===== config.mk =====
export PLATFORM = ihp-sg13g2
export DESIGN_NAME = phase1_pair_scheduler
export DESIGN_NICKNAME = d
export VERILOG_FILES = /design/src/rtl/phase1_pair_scheduler.sv
export SDC_FILE = /design/constraint.sdc
export NUM_CORES = 1
export LEC_CHECK = 0
export ABC_AREA = 1
export BUFFER_PORTS_ARGS = -buffer_cell sg13g2_buf_2
export CAP_MARGIN = 10
export CORE_AREA = 20 20 83 86
export DETAILED_ROUTE_END_ITERATION = 16
export DIE_AREA = 0 0 103 106
export PLACE_DENSITY_LB_ADDON = 0.25
export SLEW_MARGIN = 5
export SYNTH_ARGS = -nofsm -noshare
export SYNTH_HDL_FRONTEND = slang
export SYNTH_SLANG_ARGS = --single-unit

===== constraint.sdc =====
create_clock -name clk -period 1 [get_ports clk]
set_input_delay 0.05 -clock clk [delete_from_list [all_inputs] [get_ports clk]]
set_output_delay 0.05 -clock clk [all_outputs]
set_load 0.05 [all_outputs]

===== src/rtl/phase1_pair_scheduler.sv =====
// Phase 1 pair scheduler: sweeps every reference cell of a periodic 3-D grid and
// issues its 14 half-shell neighbour pairs to the force pipeline over valid/ready.
module phase1_pair_scheduler #(
    parameter int CELLS_X = 4,
    parameter int CELLS_Y = 4,
    parameter int CELLS_Z = 4,
    parameter int CELL_W  = 6
) (
    input  logic              clk,
    input  logic              reset,
    input  logic              phase1_ready,
    input  logic              pipe_idle,
    input  logic              pair_ready,
    output logic              pair_valid,
    output logic [CELL_W-1:0] ref_cell,
    output logic [CELL_W-1:0] nbr_cell,
    output logic [3:0]        nbr_k,
    output logic              pair_last,
    output logic              phase1_done
);

    localparam int XW = (CELLS_X > 1) ? $clog2(CELLS_X) : 1;
    localparam int YW = (CELLS_Y > 1) ? $clog2(CELLS_Y) : 1;
    localparam int ZW = (CELLS_Z > 1) ? $clog2(CELLS_Z) : 1;

    localparam logic [XW-1:0] X_MAX = XW'(CELLS_X - 1);
    localparam logic [YW-1:0] Y_MAX = YW'(CELLS_Y - 1);
    localparam logic [ZW-1:0] Z_MAX = ZW'(CELLS_Z - 1);
    localparam logic [3:0]    K_MAX = 4'd13;

    localparam logic [CELL_W-1:0] CX_W = CELL_W'(CELLS_X);
    localparam logic [CELL_W-1:0] CY_W = CELL_W'(CELLS_Y);

    typedef enum logic [1:0] {
        IDLE,
        ISSUE,
        DRAIN,
        DONE
    } state_t;

    typedef enum logic [1:0] {
        D_ZERO,
        D_MINUS,
        D_PLUS
    } delta_t;

    state_t        state, state_next;
    logic [XW-1:0] x_q, x_next;
    logic [YW-1:0] y_q, y_next;
    logic [ZW-1:0] z_q, z_next;
    logic [3:0]    k_q, k_next;
    logic          done_q, done_next;

    logic          at_max;
    delta_t        dx, dy, dz;
    logic [XW-1:0] nx;
    logic [YW-1:0] ny;
    logic [ZW-1:0] nz;

    assign at_max = (x_q == X_MAX) && (y_q == Y_MAX) && (z_q == Z_MAX) && (k_q == K_MAX);

    // NOTE: every signal assigned in an always_comb gets a default first, so no path leaves it unassigned and no latch is inferred.
    always_comb begin
        dx = D_ZERO;
        dy = D_ZERO;
        dz = D_ZERO;
        case (k_q)
            4'd1:  begin dz = D_PLUS; dy = D_MINUS; dx = D_MINUS; end
            4'd2:  begin dz = D_PLUS; dy = D_MINUS;               end
            4'd3:  begin dz = D_PLUS; dy = D_MINUS; dx = D_PLUS;  end
            4'd4:  begin dz = D_PLUS;               dx = D_MINUS; end
            4'd5:  begin dz = D_PLUS;                             end
            4'd6:  begin dz = D_PLUS;               dx = D_PLUS;  end
            4'd7:  begin dz = D_PLUS; dy = D_PLUS;  dx = D_MINUS; end
            4'd8:  begin dz = D_PLUS; dy = D_PLUS;                end
            4'd9:  begin dz = D_PLUS; dy = D_PLUS;  dx = D_PLUS;  end
            4'd10: begin              dy = D_PLUS;  dx = D_MINUS; end
            4'd11: begin              dy = D_PLUS;                end
            4'd12: begin              dy = D_PLUS;  dx = D_PLUS;  end
            4'd13: begin                            dx = D_PLUS;  end
            default: ;
        endcase
    end

    // Periodic wrap: a step only ever crosses one edge, so compare-and-step replaces a modulo.
    always_comb begin
        nx = x_q;
        if (dx == D_MINUS)     nx = (x_q == '0)    ? X_MAX : x_q - XW'(1);
        else if (dx == D_PLUS) nx = (x_q == X_MAX) ? '0    : x_q + XW'(1);

        ny = y_q;
        if (dy == D_MINUS)     ny = (y_q == '0)    ? Y_MAX : y_q - YW'(1);
        else if (dy == D_PLUS) ny = (y_q == Y_MAX) ? '0    : y_q + YW'(1);

        nz = z_q;
        if (dz == D_MINUS)     nz = (z_q == '0)    ? Z_MAX : z_q - ZW'(1);
        else if (dz == D_PLUS) nz = (z_q == Z_MAX) ? '0    : z_q + ZW'(1);
    end

    always_comb begin
        state_next = state;
        x_next     = x_q;
        y_next     = y_q;
        z_next     = z_q;
        k_next     = k_q;
        done_next  = 1'b0;

        unique case (state)
            IDLE: begin
                if (phase1_ready) state_next = ISSUE;
            end

            ISSUE: begin
                if (!phase1_ready) begin
                    state_next = IDLE;
                    x_next     = '0;
                    y_next     = '0;
                    z_next     = '0;
                    k_next     = '0;
                end else if (pair_ready) begin
                    if (k_q == K_MAX) begin
                        k_next = '0;
                        if (x_q == X_MAX) begin
                            x_next = '0;
                            if (y_q == Y_MAX) begin
                                y_next = '0;
                                z_next = (z_q == Z_MAX) ? '0 : z_q + ZW'(1);
                            end else begin
                                y_next = y_q + YW'(1);
                            end
                        end else begin
                            x_next = x_q + XW'(1);
                        end
                    end else begin
                        k_next = k_q + 4'd1;
                    end
                    if (at_max) state_next = DRAIN;
                end
            end

            DRAIN: begin
                if (!phase1_ready) begin
                    state_next = IDLE;
                    x_next     = '0;
                    y_next     = '0;
                    z_next     = '0;
                    k_next     = '0;
                end else if (pipe_idle) begin
                    state_next = DONE;
                    done_next  = 1'b1;
                end
            end

            DONE: begin
                if (!phase1_ready) begin
                    state_next = IDLE;
                    x_next     = '0;
                    y_next     = '0;
                    z_next     = '0;
                    k_next     = '0;
                end else begin
                    done_next = 1'b1;
                end
            end
        endcase
    end

    // NOTE: sequential state uses non-blocking assignments so every flop samples pre-edge values regardless of statement order.
    always_ff @(posedge clk or negedge reset) begin
        if (!reset) begin
            state  <= IDLE;
            x_q    <= '0;
            y_q    <= '0;
            z_q    <= '0;
            k_q    <= '0;
            done_q <= 1'b0;
        end else begin
            state  <= state_next;
            x_q    <= x_next;
            y_q    <= y_next;
            z_q    <= z_next;
            k_q    <= k_next;
            done_q <= done_next;
        end
    end

    assign pair_valid  = (state == ISSUE);
    assign pair_last   = pair_valid && at_max;
    assign phase1_done = done_q;
    assign nbr_k       = k_q;
    assign ref_cell    = CELL_W'(x_q) + CX_W * (CELL_W'(y_q) + CY_W * CELL_W'(z_q));
    assign nbr_cell    = CELL_W'(nx)  + CX_W * (CELL_W'(ny)  + CY_W * CELL_W'(nz));

endmodule


==> results of run 1 <==
## power breakdown
group / switching (µW) / internal [µW]
logic: 1550 / 1140
registers: 146 / 951
clock network: 106 / 63.4
total: 1800 / 2150
## flip-flops by register name, indices dropped and copies added, names as in the netlist
| signal | flops |
|---|---|
| nbr_k | 4 |
| phase1_done | 1 |
| state | 2 |
| x_q | 2 |
| y_q | 2 |
| z_q | 2 |
## per-stage QoR
step           setup WS (ns)  TNS, ns
2_1_floorplan        -0.0332  -0.0791
3_3_place_gp          0.0318        0
3_5_place_dp          0.0175        0
4_1_cts              -0.0823   -0.429
5_1_grt               -0.182    -1.47
6_report             -0.0793   -0.356
## cell type report
cell class                 instances  area, µm²  share of cell area [%]
clock buffer                       3       27.2                    1.08
sequential                        13        651                    25.8
clock inverter                     1       5.44                   0.216
timing repair buffer              68        704                    27.9
inverter                          10       76.2                    3.02
multi-input combinational        117       1060                    41.9
## timing repair
item                                    CTS  global route
pin swaps                                 8            13
gates resized for setup                  19            19
endpoints found under the hold margin     0             0
setup buffers                            18            20
endpoints found under the setup margin    8            19
## worst max-delay path: stages, from the launching register on
cell and delay, ns:
dfrbpq_2 0.25, buf_1 0.10, xor2_1 0.15, nand2_2 0.08, nand2b_1 0.05, nand3_1 0.09, nand2_2 0.05, buf_8 0.09
## final timing paths
kind,startpoint,endpoint,cells past startpoint
worst max-delay path,nbr_k[1]$_DFFE_PN0P_,nbr_cell[1],7
worst min-delay path,pipe_idle,phase1_done$_DFF_PN0_,3
worst max register to register,nbr_k[3]$_DFFE_PN0P_,state[0]$_DFFE_PN0P_,10
worst min register to register,state[0]$_DFFE_PN0P_,state[0]$_DFFE_PN0P_,2
max in group asynchronous,reset,x_q[0]$_DFFE_PN0P_,2
min in group asynchronous,reset,state[1]$_DFFE_PN0P_,1
## cells in the mapped netlist, drive strengths merged
cell	count	area, µm²
a21oi	4	36.3
xor2	3	43.5
nand3	18	163
xnor2	4	58.1
nand4	4	43.5
dfrbpq	13	637
a22oi	1	10.8
nand2b	4	36.3
inv	10	63.5
o21ai	9	81.6
buf	3	52.6
nand2	50	370
nor2	19	152
nand3b	1	12.7
## logic make-up after synthesis
logic type	share of synthesized area (%)
compound gates	7.31
xor+xnor	5.77
buf+inv	6.59
flops	36.1
simple gates	44.2
## routing by layer
layer	GRT usage, %	vias up	routed length, µm
Metal4	0	0	184
Metal1	-	609	-
Metal5	0	-	0
Metal2	13.3	510	2160
Metal3	7.80	40	1700
==> results.toml, run 1 <==
[sta]
slew_viol_final = 0
grt_setup_unrepaired = "true"
max_slew_margin_pct = 92.6
max_clock_freq_mhz = 927
final.setup.worst_slack_ns = -0.0793
whs_ns = 0.0728
period_share_pct = 108
tightest_slew_ns = 0.184
drv_fanout = 0
setup_violations = 9
layout_min_cycle_time_ns = 1.08
finalHoldViolCount = 0
fin_skew_ns = 0.00611

[setup_path]
path_max_fanout = 7
end_kind = "primary output"
r2r_setup_slack_ns = -0.01
path_class = "flip-flop to primary output"
arrival_ns = 1.03
start_kind = "flip-flop"
cp_data_required_time_ns = 0.95

[global_route]
globalRouteTotalUtil_pct = 5.08
grt.overflow.total = 0
grt_pass1_vias = 1103
grt_pass1_wl_um = 6340
grt_max_degree = 9
antenna_found_initial = 0

[clock_tree]
cts_sinks = 13
clk_latency_ns = 0.17
cts_buffers = 3
cts_tree = "built"
clockBufferDepth = 2
cts_hold_buffers = 0
clkTransAtPathRegs_ns = 0.07
root_buffer = "buf_2"
cts_htree_levels = 1

[yosys]
syn_area_per_cell_um2 = 12.3
synthCells = 143
syn_area_um2 = 1760
synth_cell_type_count = 19
yosysSeqAreaShare_pct = 36.1
syn-num-nets = 148
ys_ff_latch = 13
yosysWarningCount = 1

[floorplan]
initial_utilization_pct = 46.7
die-area_um2 = 10900
fp.coreArea_um2 = 3770
fp-row-count = 16
io_pins = 24
well_tap_count = 0
die_h_um = 106
die_x_um = 103

[layout]
area_delta_synth_final_pct = 43.2
layout_commonest_cell = "nand2_1"
stdcell_area_um2 = 2520
nets = 218
fill_cells = 218
stdcell_count = 212
final_util_pct = 66.8
n_antenna_cell = 0
drive_above_1_share_pct = 33.0
layout_common_cells = "nand2_1, buf_1, buf_2, nand3_1, nor2_1"

[power_and_ir_drop]
power_uw = 3950
p_per_area_nw_per_um2 = 1570
peakVddDrop_v = 0.0124
leakagePower_uw = 0.0926

[hold_path]
hp-class = "primary input to flip-flop"

[drt]
dr.first_iter.drc_count = 73
drt-pass1-iter-count = 4
post_drt_wl_per_cell_um = 19.1
drcViolationCount = 0
wl_um = 4040
vias = 1159
vias_per_cell = 5.47
ant_nets = 0

[placement]
dp.final_hpwl_um = 2930
place_inst = 174
io_buffers = 23
gp_congestion = 0.503
dpl_cell_area_um2 = 2040

[run_status]
status = "complete, but fails checks"
violations = "negative setup slack"

[run]
drv_cap = 0
Note: power is estimated with default switching activity, not from simulation.
==> run 2, diff against run 1 <==
Settings changed: PLACE_DENSITY_LB_ADDON 0.25 to 0.1.
==> results.toml, run 2 (synthesis gave the netlist of run 1 again) <==
[sta]
finalSetupTns_ns = -0.774
period_share_pct = 110
max_slew_margin_pct = 93.2
grt_setup_unrepaired = "true"
setup_violations = 15
final.setup.worst_slack_ns = -0.0967
fin_skew_ns = 0.00304
tightest_slew_ns = 0.171
finalHoldViolCount = 0
slew_viol_final = 0
max_clock_freq_mhz = 912
whs_ns = 0.0702
layout_min_cycle_time_ns = 1.10
drv_fanout = 0

[placement]
gp_congestion = 0.508
place_inst = 175
io_buffers = 23
dp.final_hpwl_um = 2880

[clock_tree]
cts_sinks = 13
clockBufferDepth = 2
cts_tree = "built"
cts_htree_levels = 1
clk_latency_ns = 0.17
root_buffer = "buf_2"
clkTransAtPathRegs_ns = 0.08
cts_buffers = 3

[drt]
drcViolationCount = 0
wl_um = 3920
vias_per_cell = 5.31
dr_wl_metal3_um = 1610
dr.max_layer_used = "Metal4"
post_drt_wl_per_cell_um = 19.8
route.metal4.wl_um = 123
drt-pass1-iter-count = 4
ant_nets = 0
dr.first_iter.drc_count = 41
vias = 1052
drt-metal2-wl_um = 2190

[layout]
layout_commonest_cell = "nand2_1"
n_antenna_cell = 0
fill_cells = 214
layout_common_cells = "nand2_1, buf_1, buf_2, nand3_1, nand2_2"
largest_reg_flops = 4
stdcell_count = 198
area_delta_synth_final_pct = 35.2
final_util_pct = 63.1
drive_above_1_share_pct = 32.3
nets = 204

[floorplan]
die-area_um2 = 10900
well_tap_count = 0
initial_utilization_pct = 46.7
die_x_um = 103
io_pins = 24
fp.coreArea_um2 = 3770
fp-row-count = 16
die_h_um = 106

[power_and_ir_drop]
power_uw = 3790
leakagePower_uw = 0.102
p_per_area_nw_per_um2 = 1590
peakVddDrop_v = 0.0104

[global_route]
antenna_found_initial = 0
globalRouteTotalUtil_pct = 4.97
grt_pass1_vias = 1016
grt.overflow.total = 0
grt_pass1_wl_um = 6110
grt_max_degree = 9

[setup_path]
start_kind = "flip-flop"
cp_data_required_time_ns = 0.95
end_kind = "primary output"
cp_common_cell = "nand2_2"
path_max_fanout = 5
path_cells = "buf_1 > nand2_2 > nor2_1 > nor2_2 > nand2_2 > nand2b_1 > nand3_1 > nand2_1 > buf_8"
path_class = "flip-flop to primary output"
arrival_ns = 1.05
cp_slowest_cell = "dfrbpq_2"
cpPeakStageDelay_ns = 0.23

[run_status]
status = "complete, but fails checks"
violations = "negative setup slack"

[hold_path]
hp-class = "primary input to flip-flop"

[run]
drv_cap = 0
-- run 2: stage by stage --
| step | setup slack (ns) | area (µm²) |
|---|---|---|
| 4_1_cts | -0.0793 | 2320 |
| 5_1_grt | -0.185 | 2380 |
| 2_1_floorplan | -0.0332 | 1790 |
| 6_report | -0.0967 | 2380 |
| 3_3_place_gp | 0.0258 | 2020 |
| 3_5_place_dp | 0.00337 | 2020 |
-- run 2: area by class of cell --
cell class / instances / area [µm²] / area share (%)
Inverter: 10 / 74.4 / 3.12
Clock buffer: 3 / 27.2 / 1.14
Timing Repair Buffer: 54 / 564 / 23.7
Clock inverter: 1 / 5.44 / 0.228
Multi-Input combinational cell: 117 / 1070 / 44.7
Sequential cell: 13 / 646 / 27.1
-- run 2: worst paths after layout --
path,startpoint,endpoint,slack (ns),cells after the start
max in group asynchronous,reset,x_q[1]$_DFFE_PN0P_,0.61,2
worst max register to register,nbr_k[2]$_DFFE_PN0P_,state[0]$_DFFE_PN0P_,-0.06,10
worst min register to register,state[0]$_DFFE_PN0P_,state[0]$_DFFE_PN0P_,0.33,2
worst max-delay path,nbr_k[2]$_DFFE_PN0P_,nbr_cell[1],-0.1,9
min in group asynchronous,reset,nbr_k[1]$_DFFE_PN0P_,0.14,1
worst min-delay path,pipe_idle,phase1_done$_DFF_PN0_,0.07,3
-- run 2: routing by layer --
layer | track usage (%) | vias up
Metal1 | - | 581
Metal5 | 0 | -
Metal2 | 13.6 | 444
Metal4 | 0 | 0
Metal3 | 7.27 | 27
-- run 2: critical path, delay by kind of cell (launching register included) --
kind	cells	cell delay, ns
buffers and inverters	2	0.19
DFF	1	0.23
and+or+nand+nor	7	0.45
-- run 2: repair_timing --
action                                  4_1_cts  5_1_grt
pin swaps                                     8        8
setup buffers                                19        3
gates cloned                                  0        0
endpoints found under the setup margin        9       19
hold buffers                                  0        0
gates resized for setup                      19       14
-- run 2: report_power, final --
group / total [µW] / switching (µW) / internal [µW]
Combinational: 2540 / 1520 / 1020
Clock: 170 / 106 / 63.4
Sequential: 1080 / 134 / 944
==> run 3, diff against run 2 <==
Settings changed: RECOVER_POWER set to 25.
==> results.toml, run 3 (synthesis gave the netlist of run 1 again) <==
[clock_tree]
clk_latency_ns = 0.17
cts_sinks = 13
cts_buffers = 3
cts_tree = "built"
root_buffer = "buf_2"
clockBufferDepth = 2
cts_htree_levels = 1
clkTransAtPathRegs_ns = 0.08

[floorplan]
fp.coreArea_um2 = 3770
fp-row-count = 16
initial_utilization_pct = 46.7
die-area_um2 = 10900
die_x_um = 103
die_h_um = 106
io_pins = 24
well_tap_count = 0

[global_route]
grt.overflow.total = 0
grt_pass1_wl_um = 6110
grt_max_degree = 9
grt_pass1_vias = 1016
globalRouteTotalUtil_pct = 4.97
antenna_found_initial = 0

[sta]
max_clock_freq_mhz = 912
slew_viol_final = 0
setup_violations = 15
period_share_pct = 110
whs_ns = 0.0702
grt_setup_unrepaired = "true"
final.setup.worst_slack_ns = -0.0967
fin_skew_ns = 0.00304
drv_fanout = 0
max_slew_margin_pct = 89.8
tightest_slew_ns = 0.257
layout_min_cycle_time_ns = 1.10
finalHoldViolCount = 0

[placement]
dp.final_hpwl_um = 2880
io_buffers = 23
gp_congestion = 0.508

[hold_path]
hold_depth = 3
hp-class = "primary input to flip-flop"

[setup_path]
path_max_fanout = 5
start_kind = "flip-flop"
end_kind = "primary output"
cpPeakStageDelay_ns = 0.23
cp_common_cell = "nand2_2"
ff2ff_path_depth = 10
path_cells = "buf_1 > nand2_2 > nor2_1 > nor2_2 > nand2_2 > nand2b_1 > nand3_1 > nand2_1 > buf_8"
arrival_ns = 1.05
cp_data_required_time_ns = 0.95
cp_slowest_cell = "dfrbpq_2"
path_class = "flip-flop to primary output"

[layout]
largest_reg_flops = 4
n_antenna_cell = 0
drive_above_1_share_pct = 31.8
layout_commonest_cell = "nand2_1"
nets = 204
layout_common_cells = "nand2_1, buf_1, buf_2, nand3_1, nand2_2"
area_delta_synth_final_pct = 35.1
fill_cells = 215

[power_and_ir_drop]
leakagePower_uw = 0.102
power_uw = 3790
peakVddDrop_v = 0.0104
p_per_area_nw_per_um2 = 1590

[run]
drv_cap = 0

[drt]
vias_per_cell = 5.31
wl_um = 3920
vias = 1052
post_drt_wl_per_cell_um = 19.8
drcViolationCount = 0
dr.first_iter.drc_count = 41
drt-pass1-iter-count = 4
ant_nets = 0

[run_status]
violations = "negative setup slack"
status = "complete, but fails checks"
run 3: worst max-delay path, delay by kind of cell (launching register included):
kind / cells / cell delay, ns
buffers and inverters: 2 / 0.19
flip-flops: 1 / 0.23
AND/OR/NAND/NOR: 7 / 0.45
run 3: routing by layer:
layer	routed length [µm]	global-route usage (%)
Metal2	2190	13.6
Metal3	1610	7.27
Metal4	123	0
Metal5	0	0
run 3: where the power goes:
group          total [µW]  switching (µW)  internal, µW
combinational        2540            1520          1020
sequential           1080             134           944
clock                 170             106          63.4
total                3790            1760          2030
run 3: cell type report:
cell class                 instances  area (µm²)  area share (%)
timing repair buffer              54         562            23.6
inverter                          10        74.4            3.13
clock inverter                     1        5.44           0.229
sequential                        13         646            27.1
clock buffer                       3        27.2            1.14
multi-input combinational        117        1070            44.7
run 3: per-stage QoR:
stage	instance area, µm²	cells	setup WS, ns	setup TNS, ns	util [%]
floorplan	1790	143	-0.0332	-0.0791	-
global placement	2020	175	0.0258	0	53.7
detailed placement	2020	175	0.00337	0	53.7
CTS	2320	198	-0.0793	-0.817	61.5
global route	2380	198	-0.185	-2.03	63.1
finish	2380	198	-0.0967	-0.774	63.1
run 3: worst paths after layout:
| check | startpoint | to | slack, ns |
|---|---|---|---|
| max | nbr_k[2]$_DFFE_PN0P_ | nbr_cell[1] | -0.1 |
| min | pipe_idle | phase1_done$_DFF_PN0_ | 0.07 |
| max reg2reg | nbr_k[2]$_DFFE_PN0P_ | state[0]$_DFFE_PN0P_ | -0.06 |
| min reg2reg | state[0]$_DFFE_PN0P_ | state[0]$_DFFE_PN0P_ | 0.33 |
| max in group asynchronous | reset | x_q[1]$_DFFE_PN0P_ | 0.51 |
| min in group asynchronous | reset | nbr_k[1]$_DFFE_PN0P_ | 0.26 |
run 3: timing repair:
item,in CTS,in global routing
setup endpoints to repair,9,19
gates resized for setup,19,14
pin swaps,8,8
hold buffers,0,0
setup buffers,19,3
